**config.mk**
```make
export PLATFORM = ihp-sg13g2
export DESIGN_NAME = nf10_upb_input_arbiter
export DESIGN_NICKNAME = d
export VERILOG_FILES = /design/src/rtl/nf10_upb_input_arbiter.sv
export SDC_FILE = /design/constraint.sdc
export NUM_CORES = 1
export LEC_CHECK = 0
export ABC_AREA = 0
export BUFFER_PORTS_ARGS = -buffer_cell sg13g2_buf_2
export CAP_MARGIN = 40
export CORE_AREA = 20 20 614 617
export CTS_CLUSTER_SIZE = 7
export DETAILED_ROUTE_END_ITERATION = 8
export DIE_AREA = 0 0 634 637
export PLACE_DENSITY = 0.3
export SLEW_MARGIN = 10
export SYNTH_ARGS = -nofsm -noshare
export SYNTH_HDL_FRONTEND = slang
export SYNTH_SLANG_ARGS = --single-unit
```
**constraint.sdc**
```tcl
create_clock -name clk -period 2.7 [get_ports clk]
set_input_delay 0.54 -clock clk [delete_from_list [all_inputs] [get_ports clk]]
set_output_delay 0.54 -clock clk [all_outputs]
set_load 0.02 [all_outputs]
```
**src/rtl/nf10_upb_input_arbiter.sv**
```systemverilog
// -----------------------------------------------------------------------------
// nf10_upb_input_arbiter
//
// Merges NUM_PORTS AXI-Stream source ports (10G MACs + DMA) onto the single
// input stream of nf10_upb_switch. Arbitration is round-robin at packet
// granularity: once a port is granted, it keeps the grant until its tlast
// beat is accepted, so packets are never interleaved.
//
// The merged stream is stamped with the granted port index in
// m_axis_tuser_in_port. out_port/out_vport are driven to zero because the
// downstream lookup fills them in.
//
// Ports
//   clk, resetn                  core clock, asynchronous active-low reset
//   s_axis_*  (NUM_PORTS wide)   per-port source streams; port i's tdata
//                                lives at [i*DATA_W +: DATA_W], tkeep at
//                                [i*DATA_W/8 +: DATA_W/8], in_vport at
//                                [i*3 +: 3], packet_length at [i*14 +: 14]
//   s_axis_tready                per-port ready, only the granted port sees it
//   m_axis_*                     merged stream towards the switch core
//   m_axis_tready                switch ready
// -----------------------------------------------------------------------------
module nf10_upb_input_arbiter #(
  parameter int NUM_PORTS = 5,
  parameter int DATA_W    = 256
) (
  input  logic                        clk,
  input  logic                        resetn,
  input  logic [NUM_PORTS*DATA_W-1:0] s_axis_tdata,
  input  logic [NUM_PORTS*DATA_W/8-1:0] s_axis_tkeep,
  input  logic [NUM_PORTS-1:0]        s_axis_tvalid,
  input  logic [NUM_PORTS-1:0]        s_axis_tlast,
  input  logic [NUM_PORTS*3-1:0]      s_axis_tuser_in_vport,
  input  logic [NUM_PORTS*14-1:0]     s_axis_tuser_packet_length,
  output logic [NUM_PORTS-1:0]        s_axis_tready,
  output logic [DATA_W-1:0]           m_axis_tdata,
  output logic [DATA_W/8-1:0]         m_axis_tkeep,
  output logic                        m_axis_tvalid,
  output logic                        m_axis_tlast,
  output logic [2:0]                  m_axis_tuser_in_port,
  output logic [2:0]                  m_axis_tuser_in_vport,
  output logic [7:0]                  m_axis_tuser_out_port,
  output logic [7:0]                  m_axis_tuser_out_vport,
  output logic [13:0]                 m_axis_tuser_packet_length,
  input  logic                        m_axis_tready
);

  localparam int KEEP_W = DATA_W / 8;

  typedef enum logic {
    IDLE = 1'b0,
    SEND = 1'b1
  } state_t;

  state_t      state_q, state_d;
  logic [2:0]  grant_q, grant_d;
  logic [2:0]  last_grant_q, last_grant_d;
  logic [9:0]  beat_cnt_q, beat_cnt_d;

  // Per-port views of the flattened input buses.
  logic [DATA_W-1:0] port_tdata  [NUM_PORTS];
  logic [KEEP_W-1:0] port_tkeep  [NUM_PORTS];
  logic [2:0]        port_vport  [NUM_PORTS];
  logic [13:0]       port_len    [NUM_PORTS];

  for (genvar gi = 0; gi < NUM_PORTS; gi++) begin : g_unpack
    assign port_tdata[gi] = s_axis_tdata[gi*DATA_W +: DATA_W];
    assign port_tkeep[gi] = s_axis_tkeep[gi*KEEP_W +: KEEP_W];
    assign port_vport[gi] = s_axis_tuser_in_vport[gi*3 +: 3];
    assign port_len[gi]   = s_axis_tuser_packet_length[gi*14 +: 14];
  end

  // Round-robin search: first requester after 'base', wrapping modulo
  // NUM_PORTS. Scanning from the far end lets the nearest hit win. If nobody
  // requests, 'base' comes back unchanged and the caller ignores it.
  function automatic logic [2:0] rr_pick(input logic [2:0]           base,
                                         input logic [NUM_PORTS-1:0] req);
    logic [2:0] pick;
    logic [2:0] idx;
    pick = base;
    for (int k = NUM_PORTS; k >= 1; k--) begin
      idx = 3'((int'(base) + k) % NUM_PORTS);
      if (req[idx]) pick = idx;
    end
    return pick;
  endfunction

  logic       send;
  logic       beat_acc;
  logic       last_acc;
  logic       any_req;
  logic [2:0] search_base;
  logic [2:0] search_pick;

  assign send = (state_q == SEND);

  // Zero-latency datapath: the granted port is muxed straight through.
  // Outside SEND everything is forced to zero, which also makes an
  // asynchronous reset blank the outputs immediately.
  assign m_axis_tvalid              = send & s_axis_tvalid[grant_q];
  assign m_axis_tlast               = send & s_axis_tlast[grant_q];
  assign m_axis_tdata               = send ? port_tdata[grant_q] : '0;
  assign m_axis_tkeep               = send ? port_tkeep[grant_q] : '0;
  assign m_axis_tuser_in_port       = send ? grant_q : 3'd0;
  assign m_axis_tuser_in_vport      = send ? port_vport[grant_q] : 3'd0;
  assign m_axis_tuser_packet_length = send ? port_len[grant_q] : 14'd0;
  assign m_axis_tuser_out_port      = 8'd0;
  assign m_axis_tuser_out_vport     = 8'd0;

  always_comb begin
    s_axis_tready = '0;
    if (send && m_axis_tready) s_axis_tready[grant_q] = 1'b1;
  end

  assign beat_acc = m_axis_tvalid & m_axis_tready;
  assign last_acc = beat_acc & m_axis_tlast;
  assign any_req  = |s_axis_tvalid;

  // On the closing beat the packet's own port becomes the new rotation
  // origin, so the next winner is computed in the same cycle (no bubble).
  assign search_base = last_acc ? grant_q : last_grant_q;
  assign search_pick = rr_pick(search_base, s_axis_tvalid);

  always_comb begin
    state_d      = state_q;
    grant_d      = grant_q;
    last_grant_d = last_grant_q;
    beat_cnt_d   = beat_cnt_q;
    case (state_q)
      IDLE: begin
        if (any_req) begin
          grant_d = search_pick;
          state_d = SEND;
        end
      end
      SEND: begin
        if (last_acc) begin
          last_grant_d = grant_q;
          beat_cnt_d   = '0;
          if (any_req) grant_d = search_pick;
          else         state_d = IDLE;
        end else if (beat_acc && beat_cnt_q != 10'h3FF) begin
          beat_cnt_d = beat_cnt_q + 10'd1;
        end
      end
      default: state_d = IDLE;
    endcase
  end

  always_ff @(posedge clk or negedge resetn) begin
    if (!resetn) begin
      state_q      <= IDLE;
      grant_q      <= 3'd0;
      last_grant_q <= 3'(NUM_PORTS - 1);
      beat_cnt_q   <= '0;
    end else begin
      state_q      <= state_d;
      grant_q      <= grant_d;
      last_grant_q <= last_grant_d;
      beat_cnt_q   <= beat_cnt_d;
    end
  end

endmodule

```
; After elaboration in Yosys (flattened, before gate mapping)
; Cells that the tools add are included.
; Widths: inputs -> output; s select.
[word_totals]
out_inout_bits = 331
register_bits = 7
[op_classes]
muxes = 46
bitwise = 6
eq_ne = 1
reduce_logical = 3
add_sub_neg = 5
magnitude_cmp = 8
div = 5
[op_table]
columns = operator, n
row1 = $bmux 256 s3, 1
row2 = $mux 256, 3
row3 = $mod 32x4->32 const B, 5
row4 = $bmux 32 s3, 1
row5 = $mux 32, 3
row6 = $bmux 14 s3, 1
row7 = $mux 14, 3
row8 = $mux 3, 12
row9 = $lt 3x4->1 const B, 6
row10 = $bmux 1 s3, 7
row11 = $mux 1, 10
row12 = $bmux 3 s3, 1
row13 = $add 3x2->4 const B, 2
row14 = $add 3x3->4 const B, 2
row15 = $pmux 3 s2, 1
row16 = $mux 5, 1
row17 = $reduce_or 5->1, 1
row18 = $add 3x1->4 const B, 1
row19 = $and 1x1->1, 4
row20 = $ge 4x4->1 const B, 1
row21 = $not 3->4, 1
row22 = $demux 1 s3, 1
row23 = $ge 3x1->1 const B, 1
row24 = $logic_and 1x1->1, 2
row25 = 3 further kinds, 3

; Logic depth before layout (Yosys ltp)
; Gate-level depths: netlist of the first run.
[logic_depth]
word_depth = 18
mapped_depth = 14

; Least setup slack after synthesis of the first run
; No wires, ideal clock.
[synth_timing]
path_kind = input to register
from = input port s_axis_tvalid[4]
to = register grant_q[2]
n_path_buf = 3
arrival_ns = 1.969
cell_stages = 12
setup_time_ns = 0.127
required_time_ns = 2.573
slack_ns = 0.604
path_cell_list = buf_2 nand3b_1 a21o_1 a221oi_1 buf_8 mux2_1 buf_4 a221oi_1 inv_1 nor4_2 o21ai_1 o21ai_1
[synth_via]
elab_chain_cells = 18
[synth_lines]
columns = element, line
row1 = start: declaration, 31  ; input logic [NUM_PORTS-1:0] s_axis_tvalid,
row2 = $bmux 1 s3, 100  ; assign m_axis_tvalid = send & s_axis_tvalid[grant_q];
row3 = $mux 1 (implied by the code), 100
row4 = $and 1x1->1, 100
row5 = $and 1x1->1, 115  ; assign beat_acc = m_axis_tvalid & m_axis_tready;
row6 = $and 1x1->1, 116  ; assign last_acc = beat_acc & m_axis_tlast;
row7 = $mux 3, --
row8 = $add 3x3->4, 82  ; idx = 3'((int'(base) + k) % NUM_PORTS);
row9 = $mod 32x4->32, 82
row10 = $bmux 1 s3, 83  ; if (req[idx]) pick = idx;
row11 = $mux 1 (implied by the code), 83
row12 = $mux 3 (5 in series), 83
row13 = $mux 3, "131, 140"
row14 = $mux 3, 137  ; if (last_acc) begin
row15 = $pmux 3 s2, 129  ; case (state_q)
row16 = end signal: assignment, 158  ; grant_q <= grant_d;
row17 = end: declaration, 56  ; logic [2:0] grant_q, grant_d;
; Parallel ways exist; a longest one is shown, timed or not. The select of a mux whose other input is x is not followed.
; A chain may end at the register's enable or synchronous reset.

; Worst setup path in the final report of the first run
[layout_timing]
from = register grant_q[1]
to = output port m_axis_tdata[124]
[layout_via]
elab_chain_cells = 5
[layout_lines]
columns = element, line
row1 = $not 3->4 (implied by the code), 102  ; assign m_axis_tdata = send ? port_tdata[grant_q] : '0;
row2 = $bmux 256 s3, 102
row3 = $mux 256 (implied by the code) (2 in series), 102
row4 = $mux 256, 102
row5 = end: declaration, 36  ; output logic [DATA_W-1:0] m_axis_tdata,
; Every way passes these cells. The select of a mux whose other input is x is not followed.

==> results of run 1 <==
==> stage by stage <==
stage | instance area (um^2) | hold WS [ps]
detailed placement | 42200 | 429
CTS | 42400 | 435
finish | 42600 | 422
global placement | 42200 | 446
floorplan | 23500 | 481
global route | 42500 | 474
==> path summary, 6_finish.rpt <==
| check | end | depth (start not counted) | slack [ps] |
|---|---|---|---|
| hold reg to reg | last_grant_q[0] | 2 | 420 |
| min in group asynchronous | send | 1 | 680 |
| setup reg to reg | grant_q[0] | 15 | 430 |
| setup / recovery | m_axis_tdata[124] | 9 | 190 |
| hold / removal | last_grant_q[0] | 2 | 420 |
| max in group asynchronous | grant_q[0] | 1 | 2000 |
==> report_power, final <==
group / total (uW) / switching (uW) / internal [uW]
clock: 221 / 40.3 / 162
combinational: 17000 / 10300 / 6710
sequential: 215 / 29.0 / 186
==> what timing repair did <==
action | in CTS | in global routing
setup buffers | 2 | 0
pin swaps | 2 | 1
setup endpoints to repair | 167 | 41
endpoints found under the hold margin | 0 | 0
gates resized for setup | 2 | 9
==> flip-flops by register name, indices dropped and copies added, names as in the netlist <==
signal	count
last_grant_q	3
send	1
grant_q	3
==> worst reg2reg max path, stage delays in order (launching register included) <==
cell and delay, ps:
dfrbpq_1 260, buf_8 150, buf_2 150, nand3b_1 110, a21o_1 130, a221oi_1 150
buf_2 160, buf_2 140, buf_1 140, buf_1 150, nand2b_1 110, nor2b_1 170
o21ai_1 70, or3_1 140, a21oi_1 70, o21ai_1 70
==> per-layer routing <==
metal / share of wire [%] / routed length [um] / track usage [%] / vias to the layer above
Metal3: 45 / 159000 / 17.4 / 1246
Metal1: - / - / - / 12100
Metal2: 51 / 180000 / 25.1 / 13900
Metal4: 3.2 / 11400 / 0.587 / 187
Metal5: 0.72 / 2540 / 0.399 / -
==> placed cells by master, fill, tap and decap left out, drive strengths merged, types with 7 or more instances in the layout <==
cell / Yosys / routed
buf: 286 / 2312
a22oi: 565 / 565
mux2: 377 / 377
a21oi: 323 / 323
or2: 319 / 319
nor2: 121 / 121
antennanp: 0 / 36
nand2: 22 / 22
o21ai: 18 / 18
tielo: 1 / 16
inv: 11 / 12
nor2b: 9 / 9
nand3: 8 / 8
nand2b: 8 / 8
dfrbpq: 7 / 7
==> layout make-up <==
| cell class | instances | share of cell area, % |
|---|---|---|
| Timing Repair Buffer | 2309 | 49.2 |
| Multi-Input combinational cell | 1807 | 48.8 |
| Sequential cell | 7 | 0.806 |
| Antenna cell | 36 | 0.460 |
| Clock buffer | 3 | 0.320 |
| Tie cell | 16 | 0.273 |
| Inverter | 11 | 0.145 |
| Clock inverter | 1 | 0.0128 |
==> cells by family (layout without fill, tap and decap cells) <==
family          after synthesis  in the layout  share of synthesized area, %
flops                         7              7                          1.47
compound gates              916            916                          40.0
simple gates                508            508                          18.9
other cells                   1             52                        0.0310
buf+inv                     297           2324                          9.87
mux                         378            378                          29.4
xor+xnor                      5              5                         0.310
==> flow_summary.toml, run 1 <==
[logic_synthesis]
yosys_register_bits = 7
synth.cell_area_um2 = 23400
syn_area_per_cell_um2 = 11.1
synthesis.instances = 2112
synth_most_common_cell = "a22oi_1"
netlist.area_leader.share_pct = 29.3
synth_top_cells_by_count = "a22oi_1, mux2_1, a21oi_1"
synth_area_leader_cell = "mux2_1"
synth-main-ff-cell = "dfrbpq_1"
synth-seq-area-share_pct = 1.47
synth.top_cells.by_area = "mux2_1, a22oi_1, a21oi_1"
yosysWarnings = 1
synth.distinct_cells = 33

[sta]
achievable-frequency_mhz = 398
rsz0062_at_grt = "false"
timing.clock.skew_ps = 0.242
timing.final.max_slew_violations = 0
final_hold_viol_count = 0
setup-violations-final = 0
final.period_utilization_pct = 93.0
fanout_violations = 1
setup-tns-final_ps = 0
finalWorstSetupSlack_ps = 189
tightestPinTransition_ps = 407
max-slew-margin-rel_pct = 83.8
finalCriticalPeriod_ps = 2510

[worst_setup_path]
path_buf_inv = 5
worst_path_most_repeated_cell = "buf_2"
crit_start = "grant_q[1]"
cp-start-kind = "register"
worstPathRequired_ps = 2160
critPathSlowestCell = "dfrbpq_1"
critical_path_arrival_ps = 1970
cp_cell_sequence = "buf_1, buf_2, buf_2, buf_1, mux2_1, a22oi_1, or2_1, a21oi_1, buf_2"
worstPathMaxFanout = 8
timing.setup.critical_path_class = "reg -> out"
endpoint_kind = "primary output"
largest_incremental_delay_on_the_critical_path_ps = 260
worst_path_dominant_cell_family = "buffers and inverters"
r2r_start = "grant_q[1]"

[cells_and_area]
seqCellArea_um2 = 343
nFillCells = 27400
design.final.nets = 5693
syn_to_final_growth_pct = 81.9
area_of_the_multi_input_gates_um2 = 20800
layout.cells.non_filler = 4190
finish.utilization_pct = 12.1
final_layout_size_suffix_gt1_share_pct = 47.4

[pwr]
total_power_uw = 17500
ir_worst_vdd_v = 0.00592
p_per_area_nw_per_um2 = 410
leakage_power_total_uw = 19.4

[placement]
numPlacedInstances = 4149
place.port_buffers = 1852
detailedPlacementHpwl_um = 333000
place.gp.congestion = 0.705
dp_worst_setup_slack_ps = -342

[detailed_routing]
first_iter_violations = 2477
vias = 27500
postRouteWirelength_um = 353000
drt_first_pass_iters = 5
routedWlPerCell_um = 84.2
detail_route.drc_violations = 0
avgViaCountPerCell = 6.56
antenna_violating_nets_post_route = 0

[clock_network]
htree_num_levels = 1
cts_tree = "built"
post_cts_hold_buffer_count = 0
cts-buffers-inserted = 3
cts_num_sinks = 7
clk_latency_ps = 120
cts.clk_slew.worst_paths_ps = 20
clockRootBuffer = "buf_16"
cts_buffer_depth = 2

[floorplan]
row_count = 157
core_region_area_um2 = 352000
io_pins = 1869
floorplan.die.height_um = 637
die_area_um2 = 404000
die_x_extent_um = 634
start_util_pct = 6.64
nWellTaps = 0

[run_status]
status = "complete, but fails checks"
failed_checks = "fanout limit"

[global_routing]
globalRoute.totalOverflow = 0
vias_in_the_first_global_route = 28200
grt_start_max_net_pins = 9
antenna_violations_before_repair = 159
global_route.usage.total_pct = 10.7
global_route_wire_length_before_repair_um = 417000

[run]
max_cap_violations = 0

[worst_hold_path]
min_from = "last_grant_q[0]"
worstHoldPathType = "reg -> reg"
Power figures use the tool's default switching activity.
==> run 2: changes to the inputs <==
CTS_BUF_LIST = sg13g2_buf_4 sg13g2_buf_8   (was not set)
MAX_ROUTING_LAYER = Metal4   (was not set)
==> run 2 against run 1 <==
The run still ends with fanout limit unresolved. Count of clock-buffer cells in the layout stayed put. Power is 0.31% lower. Maximum frequency fell by 1.7%. Routed wire length is essentially flat. Sequential power hardly changed. Via count decreased by 0.84%.
==> flow_summary.toml, run 2 (synthesized netlist as in run 1, its figures left out) <==
[clock_network]
cts_num_sinks = 7
cts.clk_slew.worst_paths_ps = 20
cts-buffers-inserted = 3
post_cts_hold_buffer_count = 0
clockRootBuffer = "buf_8"
cts_tree = "built"
cts_buffer_depth = 2
clk_latency_ps = 120
htree_num_levels = 1

[cells_and_area]
seqCellArea_um2 = 343
layout_commonest_cell = "buf_2"
final_layout_size_suffix_gt1_share_pct = 47.4
mostFrequentLayoutCells = "buf_2, a22oi_1, mux2_1"
design.final.nets = 5693
syn_to_final_growth_pct = 82.8
finish.utilization_pct = 12.1
final_instance_area_um2 = 42800
area_of_the_multi_input_gates_um2 = 20800
nFillCells = 27300

[detailed_routing]
first_iter_violations = 2344
antenna_violating_nets_post_route = 0
drt_first_pass_iters = 5
avgViaCountPerCell = 6.43
routedWlPerCell_um = 83.3
postRouteWirelength_um = 353000
detail_route.drc_violations = 0
vias = 27200

[floorplan]
nWellTaps = 0
floorplan.die.height_um = 637
row_count = 157
io_pins = 1869
core_region_area_um2 = 352000
die_x_extent_um = 634
die_area_um2 = 404000
start_util_pct = 6.64

[sta]
timing.final.max_slew_violations = 0
timing.clock.skew_ps = 0.0922
rsz0062_at_grt = "false"
finalCriticalPeriod_ps = 2550
max-slew-margin-rel_pct = 79.8
setup-violations-final = 0
final.period_utilization_pct = 94.6
setup-tns-final_ps = 0
final_hold_viol_count = 0
tightestPinTransition_ps = 506
achievable-frequency_mhz = 391
fanout_violations = 2

[run_status]
status = "complete, but fails checks"
failed_checks = "fanout limit"

[global_routing]
metal4_usage_pct = 0.375
global_route.usage.total_pct = 14.7
grt_start_max_net_pins = 9
busiest_grt_layer = "Metal2"
antenna_violations_before_repair = 133
globalRoute.totalOverflow = 0
groute.layer.metal3.usage_pct = 17.8
vias_in_the_first_global_route = 28300
global_route_wire_length_before_repair_um = 419000
global_routing_metal2_resource_utilization_pct = 25.3

[worst_setup_path]
worst_path_dominant_cell_family = "buffers and inverters"
critPathSlowestCell = "a21oi_1"
crit_start = "grant_q[1]"
path_buf_inv = 5
critical_path_arrival_ps = 2010
largest_incremental_delay_on_the_critical_path_ps = 270
cp_cell_sequence = "buf_1, buf_2, buf_2, buf_1, mux2_1, a22oi_1, or2_1, a21oi_1, buf_2"
endpoint_kind = "primary output"
worstPathMaxFanout = 8
worst_path_most_repeated_cell = "buf_2"
timing.setup.critical_path_class = "reg -> out"
cp-start-kind = "register"
worstPathRequired_ps = 2160
r2r_start = "grant_q[1]"

[placement]
detailed_place.area_um2 = 42200
detailedPlacementHpwl_um = 333000
place.port_buffers = 1852
place.gp.congestion = 0.897

[worst_hold_path]
min_from = "last_grant_q[0]"
worstHoldPathType = "reg -> reg"

[pwr]
ir_worst_vdd_v = 0.00594
total_power_uw = 17400
leakage_power_total_uw = 19.4
p_per_area_nw_per_um2 = 407

[run]
max_cap_violations = 0
[run 2: worst paths after layout]
| check | cells past startpoint | slack [ps] | endpoint |
|---|---|---|---|
| worst min register to register | 2 | 420 | last_grant_q[0] |
| worst max register to register | 15 | 420 | grant_q[0] |
| max in group asynchronous | 1 | 2000 | grant_q[0] |
| min in group asynchronous | 1 | 680 | send |
| worst max-delay path | 9 | 150 | m_axis_tdata[112] |
| worst min-delay path | 2 | 420 | last_grant_q[0] |
[run 2: power breakdown]
group          switching (uW)  internal (uW)
Clock                    30.7           82.6
Combinational           10400           6710
Sequential               29.6            185
[run 2: layout make-up]
type,instances,area share (%)
Inverter,11,0.144
Antenna cell,85,1.08
Multi-Input combinational cell,1807,48.5
Timing Repair Buffer,2309,49.0
Tie cell,16,0.272
Sequential cell,7,0.802
Clock inverter,1,0.0127
Clock buffer,3,0.165
[run 2: worst min-delay path, cell delays in order (launching register included)]
cell      delay, ps
dfrbpq_1        190
inv_1            80
o21ai_1         100
[run 2: timing repair]
item                       CTS  global route
gates resized for setup      2             9
setup buffers                2             0
setup endpoints to repair  167            41
pin swaps                    2             1
hold endpoints to repair     0             0
[run 2: per-layer routing]
layer | vias to the layer above | routed length (um)
Metal5 | - | 0
Metal1 | 12100 | -
Metal3 | 950 | 162000
Metal2 | 14100 | 182000
Metal4 | 0 | 9700
[run 2: stage by stage]
step	hold slack (ps)	std cells	setup slack, ps
final	420	4239	145
after global routing	475	4230	13.1
after CTS	436	4155	1.04
after detailed placement	429	4149	-342
after global placement	446	4149	-402
after floorplan	481	2127	604
==> run 3: changes to the inputs <==
CORE_AREA = 20 20 613 616   (was 20 20 614 617)
DIE_AREA = 0 0 633 636   (was 0 0 634 637)
PLACE_DENSITY = 0.31   (was 0.3)
clock period = 2.2 ns   (was 2.7 ns; I/O delays follow)
==> run 3 against run 2 <==
The run still ends with fanout limit unresolved. Sequential power rose by 33%. Non-clock buffer count rose by 79. Sequential share of layout area barely moved. Routed wire length fell by 2.2%. Clock skew barely moved. Critical path depth did not move. Global-route usage fell by 0.39 points. Final area rose by 3.4%. Critical path type unchanged. Die area fell by 0.31%. Utilization rose by 0.51 points. Via count rose by 0.63%. Sequential cell count did not move. Critical endpoint is now m_axis_tdata[116].
==> flow_summary.toml, run 3 (synthesized netlist as in run 1, its figures left out) <==
[worst_setup_path]
cp_cell_sequence = "nor2b_2, buf_8, buf_8, buf_2, a22oi_1, nor2_1, a21oi_1, nor2_1, buf_2"
cp-start-kind = "register"
crit_path_capture = "m_axis_tdata[116]"
endpoint_kind = "primary output"
r2r_start = "grant_q[2]"
largest_incremental_delay_on_the_critical_path_ps = 380
path_buf_inv = 4
worst_path_dominant_cell_family = "simple AND/OR/NAND/NOR gates"
crit_start = "grant_q[1]"
crit-reg2reg-capture = "grant_q[0]"
timing.setup.critical_path_class = "reg -> out"
worstPathMaxFanout = 8
critPathSlowestCell = "nor2_1"
worst_r2r_path_depth = 13
worstPathRequired_ps = 1760
r2r_slack_ps = 150
cp.depth = 9
critical_path_arrival_ps = 1670

[placement]
place.port_buffers = 1852
detailedPlacementHpwl_um = 326000
detailed_place.area_um2 = 43400
place.gp.congestion = 0.846

[detailed_routing]
routedWlPerCell_um = 79.8
postRouteWirelength_um = 345000
first_iter_violations = 2115
vias = 27400
drt_first_pass_iters = 7
antenna_violating_nets_post_route = 0
detail_route.drc_violations = 0
avgViaCountPerCell = 6.34

[global_routing]
metal4_usage_pct = 0.101
busiest_grt_layer = "Metal2"
global_route_wire_length_before_repair_um = 410000
groute.layer.metal3.usage_pct = 17.4
vias_in_the_first_global_route = 28600
global_routing_metal2_resource_utilization_pct = 24.9
antenna_violations_before_repair = 137
grt_start_max_net_pins = 9
globalRoute.totalOverflow = 0
global_route.usage.total_pct = 14.3

[floorplan]
row_count = 156
die_area_um2 = 403000
floorplan.die.height_um = 636
io_pins = 1869
die_x_extent_um = 633
core_region_area_um2 = 350000
nWellTaps = 0
start_util_pct = 6.69

[sta]
setup-violations-final = 0
fanout_violations = 2
final_hold_viol_count = 0
finalCriticalPeriod_ps = 2110
achievable-frequency_mhz = 473
hold_slack_ps = 527
timing.clock.skew_ps = 0.0595
tightestPinTransition_ps = 441
final.period_utilization_pct = 96.1
timing.final.max_slew_violations = 0
setup-tns-final_ps = 0
max-slew-margin-rel_pct = 82.4
rsz0062_at_grt = "true"

[run]
max_cap_violations = 0

[cells_and_area]
mostFrequentLayoutCells = "buf_2, a22oi_1, mux2_1"
finish.utilization_pct = 12.6
syn_to_final_growth_pct = 89.0
final_instance_area_um2 = 44200
layout_commonest_cell = "buf_2"
final_layout_size_suffix_gt1_share_pct = 49.2
design.final.nets = 5772
nFillCells = 27000

[clock_network]
clockRootBuffer = "buf_8"
cts_num_sinks = 7
cts_buffer_depth = 2
post_cts_hold_buffer_count = 0
cts-buffers-inserted = 3
clk_latency_ps = 120
cts_tree = "built"
cts.clk_slew.worst_paths_ps = 20
htree_num_levels = 1

[pwr]
leakage_power_total_uw = 19.2
ir_worst_vdd_v = 0.00961
p_per_area_nw_per_um2 = 498

[run_status]
failed_checks = "fanout limit"
status = "complete, but fails checks"

[worst_hold_path]
worstHoldPathType = "reg -> reg"
## run 3: area by class of cell
cell class / count / area, um^2 / area share (%)
tie: 16 / 116 / 0.263
clock buffer: 3 / 70.8 / 0.160
inverter: 11 / 65.3 / 0.148
antenna: 90 / 490 / 1.11
sequential: 7 / 348 / 0.788
clock inverter: 1 / 5.44 / 0.0123
multi-input combinational: 1807 / 20800 / 47.0
timing repair buffer: 2388 / 22300 / 50.5
## run 3: metrics by stage
step | power, uW | std cells | setup WS [ps]
floorplan | 11000 | 2127 | 204
global placement | 21900 | 4220 | -41.5
detailed placement | 21800 | 4224 | -50.3
CTS | 22100 | 4231 | 4.47
global route | 23600 | 4321 | -31.0
finish | 22000 | 4323 | 86.6
## run 3: worst min path at each step
stage,from,endpoint,slack [ps],cells past startpoint
3_5_place_dp,last_grant_q[0],last_grant_q[0],550,3
3_3_place_gp,send,grant_q[1],540,3
2_1_floorplan,last_grant_q[0],last_grant_q[0],480,3
4_1_cts,resetn,send,560,1
5_1_grt,resetn,send,560,1
6_report,grant_q[0],grant_q[0],530,3
## run 3: power breakdown
group / switching, uW / internal, uW
sequential: 52.4 / 232
clock: 38.9 / 101
combinational: 12700 / 8890
## run 3: timing repair
item / in CTS / in global routing
setup buffers: 3 / 2
pin swaps: 1 / 5
setup endpoints to repair: 175 / 115
gates resized for setup: 23 / 39
## run 3: tightest hold or removal path, stage by stage, from the launching register on
cell	delay [ps]
dfrbpq_2	210
buf_4	140
a21oi_1	90
o21ai_1	50
## run 3: per-layer routing
| layer | vias to the layer above | wire length (um) |
|---|---|---|
| Metal5 | - | 0 |
| Metal1 | 12300 | - |
| Metal4 | 0 | 9270 |
| Metal3 | 951 | 159000 |
| Metal2 | 14100 | 177000 |
